`src/rtl/irq_ack_dec_8_if.sv`:
```
// ----------------------------------------------------------------------------
// irq_ack_dec_8_if
//   Groups the code handshake, the live request lines and the acknowledge
//   outputs of irq_ack_dec_8. Clock and reset are not part of the bundle.
//
//   code_valid  CPU -> dec   code presented this cycle
//   code        CPU -> dec   0 = none, 1..8 = line 0..7, 9..15 illegal
//   code_ready  dec -> CPU   decoder can take a code (IDLE only)
//   req         src -> dec   live request lines (same lines the encoder sees)
//   ack         dec -> src   one-hot acknowledge, zero when idle
//   busy        dec -> CPU   an ack is currently held
//   code_err    dec -> CPU   one-cycle pulse, illegal code accepted
//   timeout_err dec -> CPU   one-cycle pulse, ack released by timeout
//
//   master: the CPU/request side that drives code and req.
//   slave : the decoder.
// ----------------------------------------------------------------------------
interface irq_ack_dec_8_if;
  logic       code_valid;
  logic [3:0] code;
  logic       code_ready;
  logic [7:0] req;
  logic [7:0] ack;
  logic       busy;
  logic       code_err;
  logic       timeout_err;

  modport master (
    output code_valid,
    output code,
    output req,
    input  code_ready,
    input  ack,
    input  busy,
    input  code_err,
    input  timeout_err
  );

  modport slave (
    input  code_valid,
    input  code,
    input  req,
    output code_ready,
    output ack,
    output busy,
    output code_err,
    output timeout_err
  );
endinterface

```
`src/rtl/irq_ack_dec_8.sv`:
```
// ----------------------------------------------------------------------------
// irq_ack_dec_8
//   Acknowledge-side partner of the 8-input priority encoder. Accepts an
//   encoded line number (0 = none, 1..8 = line 0..7) over a valid/ready
//   handshake and drives a one-hot ack on that line. The ack is held until the
//   acknowledged request drops or until TIMEOUT_CYCLES cycles have elapsed
//   with the request still high.
//
//   Ports
//     clk     system clock, rising edge
//     rst_n   asynchronous active-low reset
//     bus     irq_ack_dec_8_if.slave: code_valid/code/code_ready handshake,
//             req lines in, ack/busy/code_err/timeout_err out
//
//   Parameters
//     TIMEOUT_CYCLES  maximum ack length in cycles, 1 .. 2**CNT_W-1
//     CNT_W           width of the timeout counter
//
//   Every output is either a register or a decode of the state register, so
//   there is no combinational path from any input to any output.
// ----------------------------------------------------------------------------
module irq_ack_dec_8 #(
  parameter int TIMEOUT_CYCLES = 15,
  parameter int CNT_W          = 4
) (
  input  logic            clk,
  input  logic            rst_n,
  irq_ack_dec_8_if.slave  bus
);

  typedef enum logic {
    ST_IDLE = 1'b0,
    ST_ACK  = 1'b1
  } state_t;

  // Counter value at which the ack is released if the request is still high.
  // The counter starts at 0 on the accept edge, so the ack can be seen on at
  // most TIMEOUT_CYCLES edges while in ACK.
  localparam logic [CNT_W-1:0] CNT_LAST = CNT_W'(TIMEOUT_CYCLES - 1);
  localparam logic [CNT_W-1:0] CNT_ONE  = CNT_W'(1);

  state_t           state_reg;
  logic [7:0]       ack_reg;
  logic [2:0]       idx_reg;
  logic [CNT_W-1:0] cnt_reg;
  logic             busy_reg;
  logic             code_err_reg;
  logic             timeout_err_reg;

  // Decode of the incoming code, only consulted on an accepting edge.
  logic [7:0] code_onehot;
  logic [2:0] code_idx;
  logic       code_legal;
  logic       code_illegal;
  logic       held_req;

  for (genvar gi = 0; gi < 8; gi++) begin : g_decode
    assign code_onehot[gi] = (bus.code == 4'(gi + 1));
  end

  // Wraps for code 0, but the index is only latched for codes 1..8.
  assign code_idx     = 3'(bus.code - 4'd1);
  assign code_legal   = (bus.code != 4'd0) && (bus.code <= 4'd8);
  assign code_illegal = (bus.code > 4'd8);
  assign held_req     = bus.req[idx_reg];

  always_ff @(posedge clk or negedge rst_n) begin
    if (!rst_n) begin
      state_reg       <= ST_IDLE;
      ack_reg         <= 8'h00;
      idx_reg         <= 3'd0;
      cnt_reg         <= '0;
      busy_reg        <= 1'b0;
      code_err_reg    <= 1'b0;
      timeout_err_reg <= 1'b0;
    end else begin
      // Error flags are single-cycle pulses by default.
      code_err_reg    <= 1'b0;
      timeout_err_reg <= 1'b0;

      case (state_reg)
        ST_IDLE: begin
          if (bus.code_valid) begin
            if (code_legal) begin
              ack_reg   <= code_onehot;
              idx_reg   <= code_idx;
              cnt_reg   <= '0;
              busy_reg  <= 1'b1;
              state_reg <= ST_ACK;
            end else if (code_illegal) begin
              code_err_reg <= 1'b1;
            end
            // code 0: a "nothing pending" answer, silently consumed
          end
        end

        ST_ACK: begin
          // Request drop is tested first so it beats a coincident timeout.
          if (!held_req) begin
            ack_reg   <= 8'h00;
            busy_reg  <= 1'b0;
            state_reg <= ST_IDLE;
          end else if (cnt_reg == CNT_LAST) begin
            ack_reg         <= 8'h00;
            busy_reg        <= 1'b0;
            timeout_err_reg <= 1'b1;
            state_reg       <= ST_IDLE;
          end else begin
            cnt_reg <= cnt_reg + CNT_ONE;
          end
        end

        default: begin
          ack_reg   <= 8'h00;
          busy_reg  <= 1'b0;
          state_reg <= ST_IDLE;
        end
      endcase
    end
  end

  // code_ready is a pure state decode; no code is taken on the edge that
  // releases an ack, which guarantees one idle cycle between acks.
  assign bus.code_ready  = (state_reg == ST_IDLE);
  assign bus.ack         = ack_reg;
  assign bus.busy        = busy_reg;
  assign bus.code_err    = code_err_reg;
  assign bus.timeout_err = timeout_err_reg;

endmodule

```
`src/flat_wrapper.sv`:
```
// flat-port wrapper written by rule: the top's interface ports become plain ports
module irq_ack_dec_8_flat 
#(
  parameter int TIMEOUT_CYCLES = 15,
  parameter int CNT_W          = 4
)
  (clk, rst_n, bus_code_valid, bus_code, bus_req, bus_code_ready, bus_ack, bus_busy, bus_code_err, bus_timeout_err);
  irq_ack_dec_8_if bus_i ();
  input  logic clk;
  input  logic rst_n;
  input wire logic [$bits(bus_i.code_valid)-1:0] bus_code_valid;
  input wire logic [$bits(bus_i.code)-1:0] bus_code;
  input wire logic [$bits(bus_i.req)-1:0] bus_req;
  output wire logic [$bits(bus_i.code_ready)-1:0] bus_code_ready;
  output wire logic [$bits(bus_i.ack)-1:0] bus_ack;
  output wire logic [$bits(bus_i.busy)-1:0] bus_busy;
  output wire logic [$bits(bus_i.code_err)-1:0] bus_code_err;
  output wire logic [$bits(bus_i.timeout_err)-1:0] bus_timeout_err;
  assign bus_i.code_valid = bus_code_valid;
  assign bus_i.code = bus_code;
  assign bus_i.req = bus_req;
  assign bus_code_ready = bus_i.code_ready;
  assign bus_ack = bus_i.ack;
  assign bus_busy = bus_i.busy;
  assign bus_code_err = bus_i.code_err;
  assign bus_timeout_err = bus_i.timeout_err;
  irq_ack_dec_8 #(.TIMEOUT_CYCLES(TIMEOUT_CYCLES), .CNT_W(CNT_W)) u_core (.clk(clk), .rst_n(rst_n), .bus(bus_i));
endmodule
```
`config.mk`:
```
export PLATFORM = ihp-sg13g2
export DESIGN_NAME = irq_ack_dec_8_flat
export DESIGN_NICKNAME = d
export VERILOG_FILES = /design/src/rtl/irq_ack_dec_8_if.sv /design/src/rtl/irq_ack_dec_8.sv /design/src/flat_wrapper.sv
export SDC_FILE = /design/constraint.sdc
export NUM_CORES = 1
export LEC_CHECK = 0
export BUFFER_PORTS_ARGS = -buffer_cell sg13g2_buf_2
export CAP_MARGIN = 10
export CORE_AREA = 18 18 81 84
export DETAILED_ROUTE_END_ITERATION = 16
export DIE_AREA = 0 0 99 102
export PLACE_DENSITY = 0.68
export SYNTH_ARGS = -nofsm -noshare
export SYNTH_HDL_FRONTEND = slang
export SYNTH_SLANG_ARGS = --single-unit
```
`constraint.sdc`:
```
create_clock -name clk -period 2 [get_ports clk]
set_clock_uncertainty 0.15 [all_clocks]
set_input_delay 0.2 -clock clk [delete_from_list [all_inputs] [get_ports clk]]
set_output_delay 0.2 -clock clk [all_outputs]
set_load 0.005 [all_outputs]
```
Word level (Yosys, flattened, before mapping)
Index checks and enable logic that the tools add are counted.
{"block": "op_classes", "eq_ne": 14, "add_sub_neg": 2, "n_mux": 29, "magnitude_cmp": 3, "bitwise": 1, "n_reduce_logical": 5}
{"cell": "$mux W8", "n": 4}
{"cell": "$eq A4 B3 Y1 const B", "n": 4}
{"cell": "$mux W1", "n": 16}
{"cell": "$mux W4", "n": 4}
{"cell": "$pmux W8 S2", "n": 1}
{"cell": "$eq A4 B2 Y1 const B", "n": 2}
{"cell": "$eq A4 B4 Y1 const B", "n": 2}
{"cell": "$pmux W4 S2", "n": 1}
{"cell": "$ne A2 B2 Y1 const B", "n": 3}
{"cell": "$reduce_and A3 Y1", "n": 2}
{"cell": "$add A4 B1 Y4 const B", "n": 1}
{"cell": "$eq A4 B1 Y1 const B", "n": 1}
{"cell": "$gt A4 B4 Y1 const B", "n": 1}
{"cell": "$le A4 B4 Y1 const B", "n": 1}
{"cell": "$lt A3 B4 Y1 const B", "n": 1}
{"cell": "$pmux W1 S2", "n": 2}
{"cell": "$reduce_and A4 Y1", "n": 1}
{"cell": "$reduce_bool A4 Y1", "n": 1}
{"cell": "$bmux W1 S3", "n": 1}
{"cell": "$ne A3 B3 Y1 const B", "n": 1}
{"cell": "$sub A3 B1 Y3 const B", "n": 1}
{"cell": "$ne A2 B1 Y1 const B", "n": 1}
{"cell": "$logic_and A1 B1 Y1", "n": 1}
{"cell": "$not A1 Y1", "n": 1}
{"block": "totals", "word_cells": 61, "register_bits": 19, "out_inout_bits": 12, "input_bits": 15}

Depth between registers and ports, before layout
Gate-level depths: netlist of the first run.
{"block": "logic_depth", "depth_word": 5, "depth_mapped": 6, "depth_no_buf": 5}

Least setup slack after synthesis of the first run
OpenSTA, ideal clock, no wires.
{"block": "synth_path", "path_kind": "flip-flop to flip-flop", "from": "register u_core.idx_reg[2]", "to": "register u_core.ack_reg[0], in the netlist u_core.bus.ack[0]", "path_slack_ns": 0.677, "required_time_ns": 1.728, "n_path_buf": 0, "path_stages_with_launch": 6, "synth_period_minus_slack_ns": 1.323, "setup_ns": 0.122, "t_arrival_ns": 1.051, "cell_sequence": "dfrbpq_1 > mux2_1 > mux4_1 > nand3_1 > nand2_2 > mux2_1"}
{"block": "synth_via", "elab_chain_cells": 4, "elab_cells_between_ends": 6, "cone_classes": "1 x eq/ne; 4 x mux; 1 x reduce/logical"}
{"item": "from (decl)", "line_no": "irq_ack_dec_8.sv:44", "rtl": "logic [2:0] idx_reg;"}
{"item": "from (signal assigned)", "line_no": "irq_ack_dec_8.sv:86", "rtl": "idx_reg <= code_idx;"}
{"item": "$bmux W1 S3 (*)", "line_no": "irq_ack_dec_8.sv:65", "rtl": "assign held_req = bus.req[idx_reg];"}
{"item": "$mux W1 (implied by the code) (*)", "line_no": "irq_ack_dec_8.sv:65"}
{"item": "$ne A3 B3 Y1 (no source line) / $mux W8 (equally long branches)"}
{"item": "$reduce_and A3 Y1 (no source line) / $pmux W8 S2 (equally long branches)"}
{"item": "to (signal assigned)", "line_no": "irq_ack_dec_8.sv:85", "rtl": "ack_reg <= code_onehot;"}
{"item": "to (decl)", "line_no": "irq_ack_dec_8.sv:43", "rtl": "logic [7:0] ack_reg;"}
Every way passes the cells marked *; elsewhere a longest branch is shown, timed or not. The select of a mux whose other input is x is not followed.
A chain may end at the register's enable or synchronous reset.

Final worst setup path of the first run
{"block": "layout_path", "from": "register u_core.idx_reg[2]", "to": "register u_core.ack_reg[2], in the netlist u_core.bus.ack[2]"}
The elaborated chain is that of the path after synthesis.

==> impl_results.md, run 1 <==
- Crit path max-delay cell type: dfrbpq_1
- Max-fanout violation count: 0
- Layout cell share with drive strength beyond 1: 26.61%
- Hold_buf cts: 0
- Flop2flop setup slack: 0.52 ns
- DRT Pass-1 Iters: 4
- Final Cycle Share: 73.87%
- Die W: 99 µm
- Pwr dens: 565.6 nW/µm²
- Metal3 Usage GRT: 8.027%
- GRT Residual Overflow: 0
- Clk sinks: 19
- Synthesized cell area: 1696 µm²
- Via-to-Cell Ratio: 6.129
- Post-CTS setup buffer count: 0
- Worst endpoint data arrival time: 1.42 ns
- Die footprint: 10,100 µm²
- IO buf count: 26
- Unrepaired setup endpoints after global routing: no
- DRC Markers: 0
- Post-route ant nets: 0
- Largest stage delay on the critical path: 0.24 ns
- Avg Inst Size Synth: 18.85 µm²
- Largest area contributor in the netlist: dfrbpq_1
- Initial Utilization: 42.31%
- Routing usage on Metal4: 0%
- Post-Route WL: 3104 µm
- Initial antenna violation count: 0
- Wire per inst: 25.03 µm
- Count leader, synth: dfrbpq_1
- LEAKAGE: 130.7 nW
- Clk root buf: buf_2
- Worst Max-Slew Pin Slew: 0.2271 ns
- Max_slew headroom: 90.94%
- Crit path top cell by count: mux2_1
- Status: completed
- R2r worst-path depth: 5
- Fillers: 255
- Synth top area share: 54.87%
- Setup_tns: 0 ns
- Internal: 854.0 µW
- Setup Crit Path Kind: flip-flop to flip-flop
- Synth Flop Type: dfrbpq_1
- Capturing point of the worst reg2reg path: u_core.bus.ack[2]
- Initial DRC count: 52
- Post-Syn Instances: 90
- GR Util All Layers: 4.631%
- YS warnings: 1
- Sequential share of power: 63.4%
- Most frequent cells after synthesis: dfrbpq_1, mux2_1, o21ai_1
- Final setup fails: 0
- Synth cell types: 19
- Max Cap Viol: 0
- Metal2 usage: 10.72%
- Clock buffer depth: 2
- Top post-synthesis cells by area: dfrbpq_1, mux2_1, o21ai_1
- Combinational share of power: 24.5%
- Hold_ws: 0.05127 ns
- Clk pwr share: 12.1%
- Core area: 4010 µm²
- Peak Freq: 676.9 MHz
- Total Nets Final: 140
- Final min period: 1.477 ns
- Net switching share of the total power: 24.40%
- Worst setup SP type: flip-flop
- Die height: 102 µm
- Total CTS buffers: 5
- Reg clk slew, reported paths: 0.06 ns
- CTS tree: built
- Busiest grt layer: Metal2
- H-tree depth: 2
- Worst Path Required: 1.94 ns
- Vias in the first global route: 828
- Ports: 27
- Max reg flops: 8
- Seq cells post-synth: 19
- Max-slew violation count: 0
- Detailed placer's ending HPWL: 2455 µm
- Well-tap cell count: 0
- Critical path cell sequence: mux2_1 -> mux4_1 -> nand3_1 -> nand2_2 -> mux2_1
- Total number of vias: 760
- CP Capture Type: flip-flop
- Site Rows: 17
- Area growth, synth to finish: 17.75%
- CP max FO: 7
- Final Wtd Congestion: 0.4898
- First-pass GRT wire length: 5011 µm
- Worst skew pair latency: 0.20 ns
- # diodes: 0
- Hold Path Class: input port to async pin
- Post-cts resize count: 0
- Reg2reg start: u_core.idx_reg[2]
- Final Hold Viols: 0
- Worst setup path startpoint: u_core.idx_reg[2]
- Syn_nets: 105
- Worst vdd ir: 3.133 mV
- Largest net degree at the start of global routing: 9
- Register area share after synthesis: 54.87%
- NetSw: 275.7 µW
-- metrics by stage --
stage	power [mW]	util, %	setup slack (ns)	std cells	area (µm²)
floorplan	0.8997	-	0.6770	90	1696
global placement	0.9999	48.55	0.5583	118	1947
detailed placement	1.005	48.55	0.5375	118	1947
CTS	1.138	49.82	0.5078	124	1998
global route	1.194	49.82	0.4021	124	1998
finish	1.130	49.82	0.5226	124	1998
-- area by class of cell --
type | instances | area [µm²] | share of cell area [%]
repair buffers | 30 | 264.9 | 13.26
flip-flops and latches | 19 | 930.8 | 46.59
clock inverters | 1 | 5.443 | 0.2725
clock buffers | 5 | 45.36 | 2.271
inverters | 6 | 32.66 | 1.635
multi-input cells | 63 | 718.5 | 35.97
-- logic make-up (layout without fill, tap and decap cells) --
family | count (synthesis) | count (layout) | synth area share, %
XOR/XNOR | 2 | 2 | 1.711
AO/OA/AOI/OAI | 15 | 15 | 8.449
multiplexers | 12 | 12 | 14.01
AND/OR/NAND/NOR | 34 | 34 | 18.18
flip-flops | 19 | 19 | 54.87
buffers and inverters | 8 | 42 | 2.781
-- how the worst max path moves through the flow --
| stage | endpoint | slack [ns] |
|---|---|---|
| floorplan | u_core.bus.ack[0] | 0.68 |
| global placement | u_core.bus.ack[2] | 0.56 |
| detailed placement | u_core.bus.ack[6] | 0.54 |
| CTS | u_core.bus.ack[3] | 0.51 |
| global route | u_core.bus.ack[0] | 0.40 |
| finish | u_core.bus.ack[2] | 0.52 |
-- worst max-delay path, delay by kind of cell, from the launching register on --
kind | cells | cell delay [ns]
muxes | 3 | 0.60
DFF | 1 | 0.24
and+or+nand+nor | 2 | 0.39
-- routing by layer --
layer,vias to the layer above,routed length (µm)
Metal5,-,0
Metal4,0,2
Metal3,2,1534
Metal2,350,1567
Metal1,408,-
-- power by group through the flow --
stage,Sequential [mW],Clock [mW],Combinational (mW)
finish,0.716,0.137,0.276
CTS,0.718,0.139,0.282
floorplan,0.707,0,0.193
global route,0.725,0.157,0.312
detailed placement,0.727,0,0.278
global placement,0.723,0,0.277
-- cells in the final DEF, fill, tap and decap left out --
master and n:
a21o_1 2, a21oi_1 2, buf_1 4, buf_2 31
dfrbpq_1 19, inv_1 7, mux2_1 11, mux4_1 1
nand2_1 8, nand2_2 1, nand2b_1 2, nand3_1 7
nand4_1 4, nor2_1 5, nor2b_1 1, nor3_1 1
nor3_2 1, nor4_1 4, o21ai_1 11, xnor2_1 2
Power figures use the tool's default switching activity.
==> run 2, diff against run 1 <==
- ABC_AREA: not set -> 1
- PLACE_DENSITY: 0.68 -> 0.74
- clock period: 2 -> 1.4 ns (I/O delays scaled with it)
==> run 2 against run 1 <==
Net effect:
- critical path depth increased by 5
- critical endpoint is now u_core.cnt_reg[3]
- final cell count increased by 32%
- first-iteration DRC count decreased by 17%
- via count increased by 18%
- fmax increased by 16%
- global-route usage about the same
- final area increased by 10%
- routed wire length increased by 2.0%
- non-clock buffer count increased by 7
- sequential share of layout area decreased by 4.3 points
- die area unchanged
- synthesized cell count increased by 40%
==> impl_results.md, run 2 <==
- Clk root buf: buf_2
- Place WS: 0.04526 ns (-0.4922 ns)
- Via-to-Cell Ratio: 5.445 (-11%)
- Worst setup SP type: flip-flop
- Initial Utilization: 47.65% (+5.3 points)
- Worst Max-Slew Pin Slew: 0.2269 ns (-0.0002267 ns)
- Die height: 102 µm (unchanged)
- Area growth, synth to finish: 15.38%
- Unrepaired setup endpoints after global routing: no
- Worst skew pair latency: 0.19 ns (about the same)
- Site Rows: 17 (unchanged)
- YS warnings: 1 (unchanged)
- Total number of vias: 893 (+18%)
- Area post-placement: 2097 µm² (+7.7%)
- Crit path max-delay cell type: dfrbpq_2
- Max reg flops: 8 (unchanged)
- # diodes: 0 (unchanged)
- GR Util All Layers: 4.673% (+0.042 points)
- Fillers: 237 (-7.1%)
- Seq cells post-synth: 19 (unchanged)
- LEAKAGE: 121.4 nW (-7.1%)
- GRT Residual Overflow: 0 (unchanged)
- Total power: 1.631 mW (+44%)
- Max Cap Viol: 0 (unchanged)
- Status: completed
- Critical path cell sequence: inv_1 -> nand2b_1 -> nand2_1 -> nor2b_1 -> nor2b_1 -> nand3_1 -> buf_4 -> buf_1 -> nand2b_1 -> nand2_1
- Detailed placer's ending HPWL: 2543 µm (+3.6%)
- Synth Flop Type: dfrbpq_1
- Total CTS buffers: 5 (unchanged)
- Reg clk slew, reported paths: 0.06 ns (about the same)
- CTS tree: built
- Synth cell types: 22 (+3)
- Layout cell share with drive strength beyond 1: 25.00% (-1.6 points)
- Pwr dens: 739.8 nW/µm² (+31%)
- Final Hold Viols: 0 (unchanged)
- Peak Freq: 783.3 MHz (+16%)
- Commonest non-fill, non-tap cell in the layout: buf_2
- Vias in the first global route: 883 (+6.6%)
- Most frequent cells in the layout: buf_2, nand2_1, nand3_1, dfrbpq_1, inv_1
- CP max FO: 7 (unchanged)
- Design Area, Final: 2205 µm² (+10%)
- Final setup fails: 0 (unchanged)
- Largest net degree at the start of global routing: 9 (unchanged)
- Clock buffer depth: 2 (unchanged)
- Buffers & Inverters on Critical Path: 3 (+3)
- PnR worst setup slack: 0.1233 ns (-0.3993 ns)
- Dpl cells: 155 (+31%)
- Ports: 27 (unchanged)
- Register area share after synthesis: 48.72% (-6.1 points)
- First-pass GRT wire length: 5205 µm (+3.9%)
- Initial antenna violation count: 0 (unchanged)
- Final Cycle Share: 91.19% (+17 points)
- DRC Markers: 0 (unchanged)
- Clk sinks: 19 (unchanged)
- Initial DRC count: 43 (-17%)
- CP top delay family: simple AND/OR/NAND/NOR gates
- Max-fanout violation count: 0 (unchanged)
- Count leader, synth: nand2_1
- Post-route insts no fill: 164 (+32%)
- DRT Pass-1 Iters: 4 (unchanged)
- Setup Crit Path Kind: flip-flop to flip-flop
- Synth top area share: 48.72% (-6.1 points)
- Synthesized cell area: 1911 µm² (+13%)
- Final Wtd Congestion: 0.4701 (-4.0%)
- Largest area contributor in the netlist: dfrbpq_1
- Setup_tns: 0 ns (unchanged)
- H-tree depth: 2 (unchanged)
- IO buf count: 26 (unchanged)
- Most frequent cells after synthesis: nand2_1, dfrbpq_1, nand3_1
- Largest stage delay on the critical path: 0.22 ns (-0.02 ns)
- Die W: 99 µm (unchanged)
- Final min period: 1.277 ns (-0.2007 ns)
- Core area: 4010 µm² (unchanged)
- Post-Syn Instances: 126 (+40%)
- Post-Route WL: 3165 µm (+2.0%)
- Worst vdd ir: 6.359 mV (+100%)
- CP Capture Type: flip-flop
- Wire per inst: 19.30 µm (-23%)
- Max-slew violation count: 0 (unchanged)
- Post-route ant nets: 0 (unchanged)
- Well-tap cell count: 0 (unchanged)
- Total Nets Final: 180 (+29%)
- Top post-synthesis cells by area: dfrbpq_1, nand2_1, nand3_1
- Hold Path Class: input port to flip-flop
- Die footprint: 10,100 µm² (unchanged)
- Max_slew headroom: 90.95% (about the same)
- Avg Inst Size Synth: 15.16 µm² (-20%)
- Worst Path Required: 1.33 ns (-0.61 ns)
- Worst endpoint data arrival time: 1.20 ns (-0.22 ns)
- Syn_nets: 141 (+34%)
[run 2: final timing paths]
kind | startpoint | end | slack (ns) | cells past startpoint
worst min register to register | u_core.bus.ack[3] | u_core.bus.ack[3] | 0.14 | 2
worst max register to register | u_core.idx_reg[2] | u_core.cnt_reg[3] | 0.12 | 10
min in group asynchronous | rst_n | u_core.bus.ack[2] | 0.36 | 2
worst min-delay path | bus_code[0] | u_core.idx_reg[0] | 0.03 | 2
worst max-delay path | u_core.idx_reg[2] | u_core.cnt_reg[3] | 0.12 | 10
max in group asynchronous | rst_n | u_core.bus.ack[3] | 0.44 | 3
[run 2: routing by layer]
layer	up-vias	routed length [µm]	global-route usage, %
Metal1	501	-	-
Metal2	382	1887	12.32
Metal3	10	1239	6.912
Metal4	0	38	0
Metal5	-	0	0
[run 2: through the flow]
stage                     util [%]  hold WS, ns
after floorplan                  -      0.08701
after global placement       52.31       0.1267
after detailed placement     52.31       0.1301
after CTS                    54.39      0.02325
after global routing         54.98      0.01736
final                        54.98      0.02570
[run 2: worst register-to-register path, stage by stage, from the launching register on]
cell	delay (ns)
dfrbpq_2	0.22
inv_1	0.08
nand2b_1	0.06
nand2_1	0.05
nor2b_1	0.07
nor2b_1	0.08
nand3_1	0.10
buf_4	0.10
buf_1	0.12
nand2b_1	0.11
nand2_1	0.04
[run 2: kinds of logic after synthesis]
group | share of synthesized area [%]
and+or+nand+nor | 34.47
DFF | 48.72
buffers and inverters | 9.212
AOI/OAI and AO/OA | 5.318
xor gates and xnor gates | 2.279
[run 2: area by class of cell]
class                   instances  area, µm²  share of cell area, %
clock inverters                 1      5.443                 0.2469
multi-input cells              90      803.8                  36.46
flip-flops and latches         19      932.6                  42.30
clock buffers                   5      45.36                  2.058
inverters                      12      67.13                  3.045
repair buffers                 37      350.2                  15.88
[run 2: power breakdown]
part	switching, mW	internal, mW	total (mW)
Combinational	0.234	0.216	0.450
Clock	0.111	0.0730	0.184
Sequential	0.0732	0.924	0.997
Total	0.418	1.21	1.63
[run 2: what timing repair did]
action / CTS / global route
resized for setup: 0 / 3
hold buffers: 2 / 0
setup buffers: 0 / 1
setup endpoints to repair: 0 / 13
hold endpoints to repair: 3 / 0
==> run 3, diff against run 2 <==
- MAX_ROUTING_LAYER: not set -> Metal4
==> run 3 against run 2 <==
Net effect:
- via count rose by 1.2%
- routed wire length fell by 0.44%
- utilization did not move
- final cell count did not move
- first-iteration DRC count rose by 7.0%
- global-route usage rose by 1.7 points
- die area did not move
- fmax barely moved
- critical endpoint unchanged
==> impl_results.md, run 3 (synthesis gave the netlist of run 2 again) <==
- Die W: 99 µm (unchanged)
- Pwr dens: 739.7 nW/µm² (about the same)
- Total CTS buffers: 5 (unchanged)
- LEAKAGE: 121.4 nW (unchanged)
- Unrepaired setup endpoints after global routing: no
- R2r worst-path depth: 10 (unchanged)
- Clk sinks: 19 (unchanged)
- Via-to-Cell Ratio: 5.512 (+1.2%)
- Area post-placement: 2097 µm² (unchanged)
- Die footprint: 10,100 µm² (unchanged)
- Initial antenna violation count: 0 (unchanged)
- Worst Path Required: 1.32 ns (about the same)
- Capturing point of the worst reg2reg path: u_core.cnt_reg[3]
- Hold Path Stages: 2 (unchanged)
- Crit path max-delay cell type: dfrbpq_2
- Setup Crit Path Kind: flip-flop to flip-flop
- Most frequent cells in the layout: buf_2, nand2_1, nand3_1, dfrbpq_1, inv_1
- Max_slew headroom: 90.91% (about the same)
- H-tree depth: 2 (unchanged)
- Area growth, synth to finish: 15.38% (unchanged)
- Initial DRC count: 46 (+7.0%)
- Metal3 wire length: 1250 µm (+0.89%)
- Site Rows: 17 (unchanged)
- Wl on Metal2: 1872 µm (-0.79%)
- Flop2flop setup slack: 0.12 ns (about the same)
- GR Util All Layers: 6.407% (+1.7 points)
- GRT Residual Overflow: 0 (unchanged)
- Max-fanout violation count: 0 (unchanged)
- Worst setup path startpoint: u_core.idx_reg[2]
- Largest stage delay on the critical path: 0.22 ns (about the same)
- Worst skew pair latency: 0.18 ns (about the same)
- Metal4 WL post-DR: 28 µm (-26%)
- Worst vdd ir: 6.313 mV (-0.71%)
- Final setup fails: 0 (unchanged)
- Max reg flops: 8 (unchanged)
- Worst Setup EP: u_core.cnt_reg[3]
- Total Nets Final: 180 (unchanged)
- Total number of vias: 904 (+1.2%)
- Peak Freq: 783.5 MHz (about the same)
- Post-route ant nets: 0 (unchanged)
- Post-Route WL: 3151 µm (-0.44%)
- IO buf count: 26 (unchanged)
- Layout cell share with drive strength beyond 1: 25.00% (unchanged)
- CP Capture Type: flip-flop
- # diodes: 0 (unchanged)
- Commonest non-fill, non-tap cell in the layout: buf_2
- DRC Markers: 0 (unchanged)
- First-pass GRT wire length: 5198 µm (-0.13%)
- Detailed placer's ending HPWL: 2543 µm (unchanged)
- Wire per inst: 19.21 µm (-0.44%)
- Worst endpoint data arrival time: 1.20 ns (about the same)
- Worst setup SP type: flip-flop
- Critical path cell sequence: inv_1 -> nand2b_1 -> nand2_1 -> nor2b_1 -> nor2b_1 -> nand3_1 -> buf_4 -> buf_1 -> nand2b_1 -> nand2_1
- Final Hold Viols: 0 (unchanged)
- Clk root buf: buf_2
- Reg clk slew, reported paths: 0.06 ns (about the same)
- Design Area, Final: 2205 µm² (unchanged)
- Initial Utilization: 47.65% (unchanged)
- Hold Path Class: input port to flip-flop
- Final Cycle Share: 91.17% (about the same)
- Worst Max-Slew Pin Slew: 0.2280 ns (+0.001163 ns)
- Final min period: 1.276 ns (-0.0003760 ns)
- Largest net degree at the start of global routing: 9 (unchanged)
- CP max FO: 7 (unchanged)
- Setup_tns: 0 ns (unchanged)
- Die height: 102 µm (unchanged)
- CTS tree: built
- Well-tap cell count: 0 (unchanged)
- Final Wtd Congestion: 0.5817 (+24%)
- Core area: 4010 µm² (unchanged)
- Clock buffer depth: 2 (unchanged)
- Vias in the first global route: 896 (+1.5%)
- DRT Pass-1 Iters: 4 (unchanged)
- Max Cap Viol: 0 (unchanged)
- Ports: 27 (unchanged)
- Max-slew violation count: 0 (unchanged)
- Status: completed
- Reg2reg start: u_core.idx_reg[2]
run 3: critical path: cells and delay by family (launching register included):
family                 cells  cell delay (ns)
DFF                        1             0.22
and+or+nand+nor            7             0.51
buffers and inverters      3             0.30
run 3: stage by stage:
step	setup WS, ns	hold WS, ns	power, mW	cells	utilization, %
CTS	0.02853	0.02325	1.612	163	54.39
detailed placement	0.04526	0.1301	1.429	155	52.31
global route	0.006435	0.02051	1.732	164	54.98
finish	0.1237	0.02630	1.631	164	54.98
floorplan	0.2602	0.08701	1.352	126	-
global placement	0.1308	0.1267	1.415	155	52.31
run 3: layout make-up:
type                       count  area [µm²]
fill                         237        1805
inverter                      12       67.13
timing repair buffer          37       350.2
sequential                    19       932.6
clock buffer                   5       45.36
clock inverter                 1       5.443
multi-input combinational     90       803.8
run 3: power by group:
| group | internal [mW] | switching [mW] |
|---|---|---|
| logic | 0.216 | 0.236 |
| registers | 0.924 | 0.0714 |
| clock network | 0.0731 | 0.110 |
| total | 1.21 | 0.418 |
run 3: how the worst min path moves through the flow:
stage | from | endpoint
after floorplan | rst_n | u_core.bus.ack[0]
after global placement | u_core.bus.busy | u_core.bus.busy
after detailed placement | u_core.bus.ack[3] | u_core.bus.ack[3]
after CTS | bus_code[0] | u_core.idx_reg[0]
after global routing | bus_code[0] | u_core.idx_reg[0]
final | bus_code[0] | u_core.idx_reg[0]
run 3: timing repair:
item                                   in CTS  in global routing
setup endpoints to repair                   0                 13
resized for setup                           0                  3
hold buffers                                2                  0
setup buffers                               0                  1
endpoints found under the hold margin       3                  0
run 3: metal layers:
metal	GRT usage, %	part of all wire (%)	vias up
Metal5	-	0	-
Metal4	0	0.89	0
Metal3	6.912	40	10
Metal2	12.18	59	391
Metal1	-	-	503
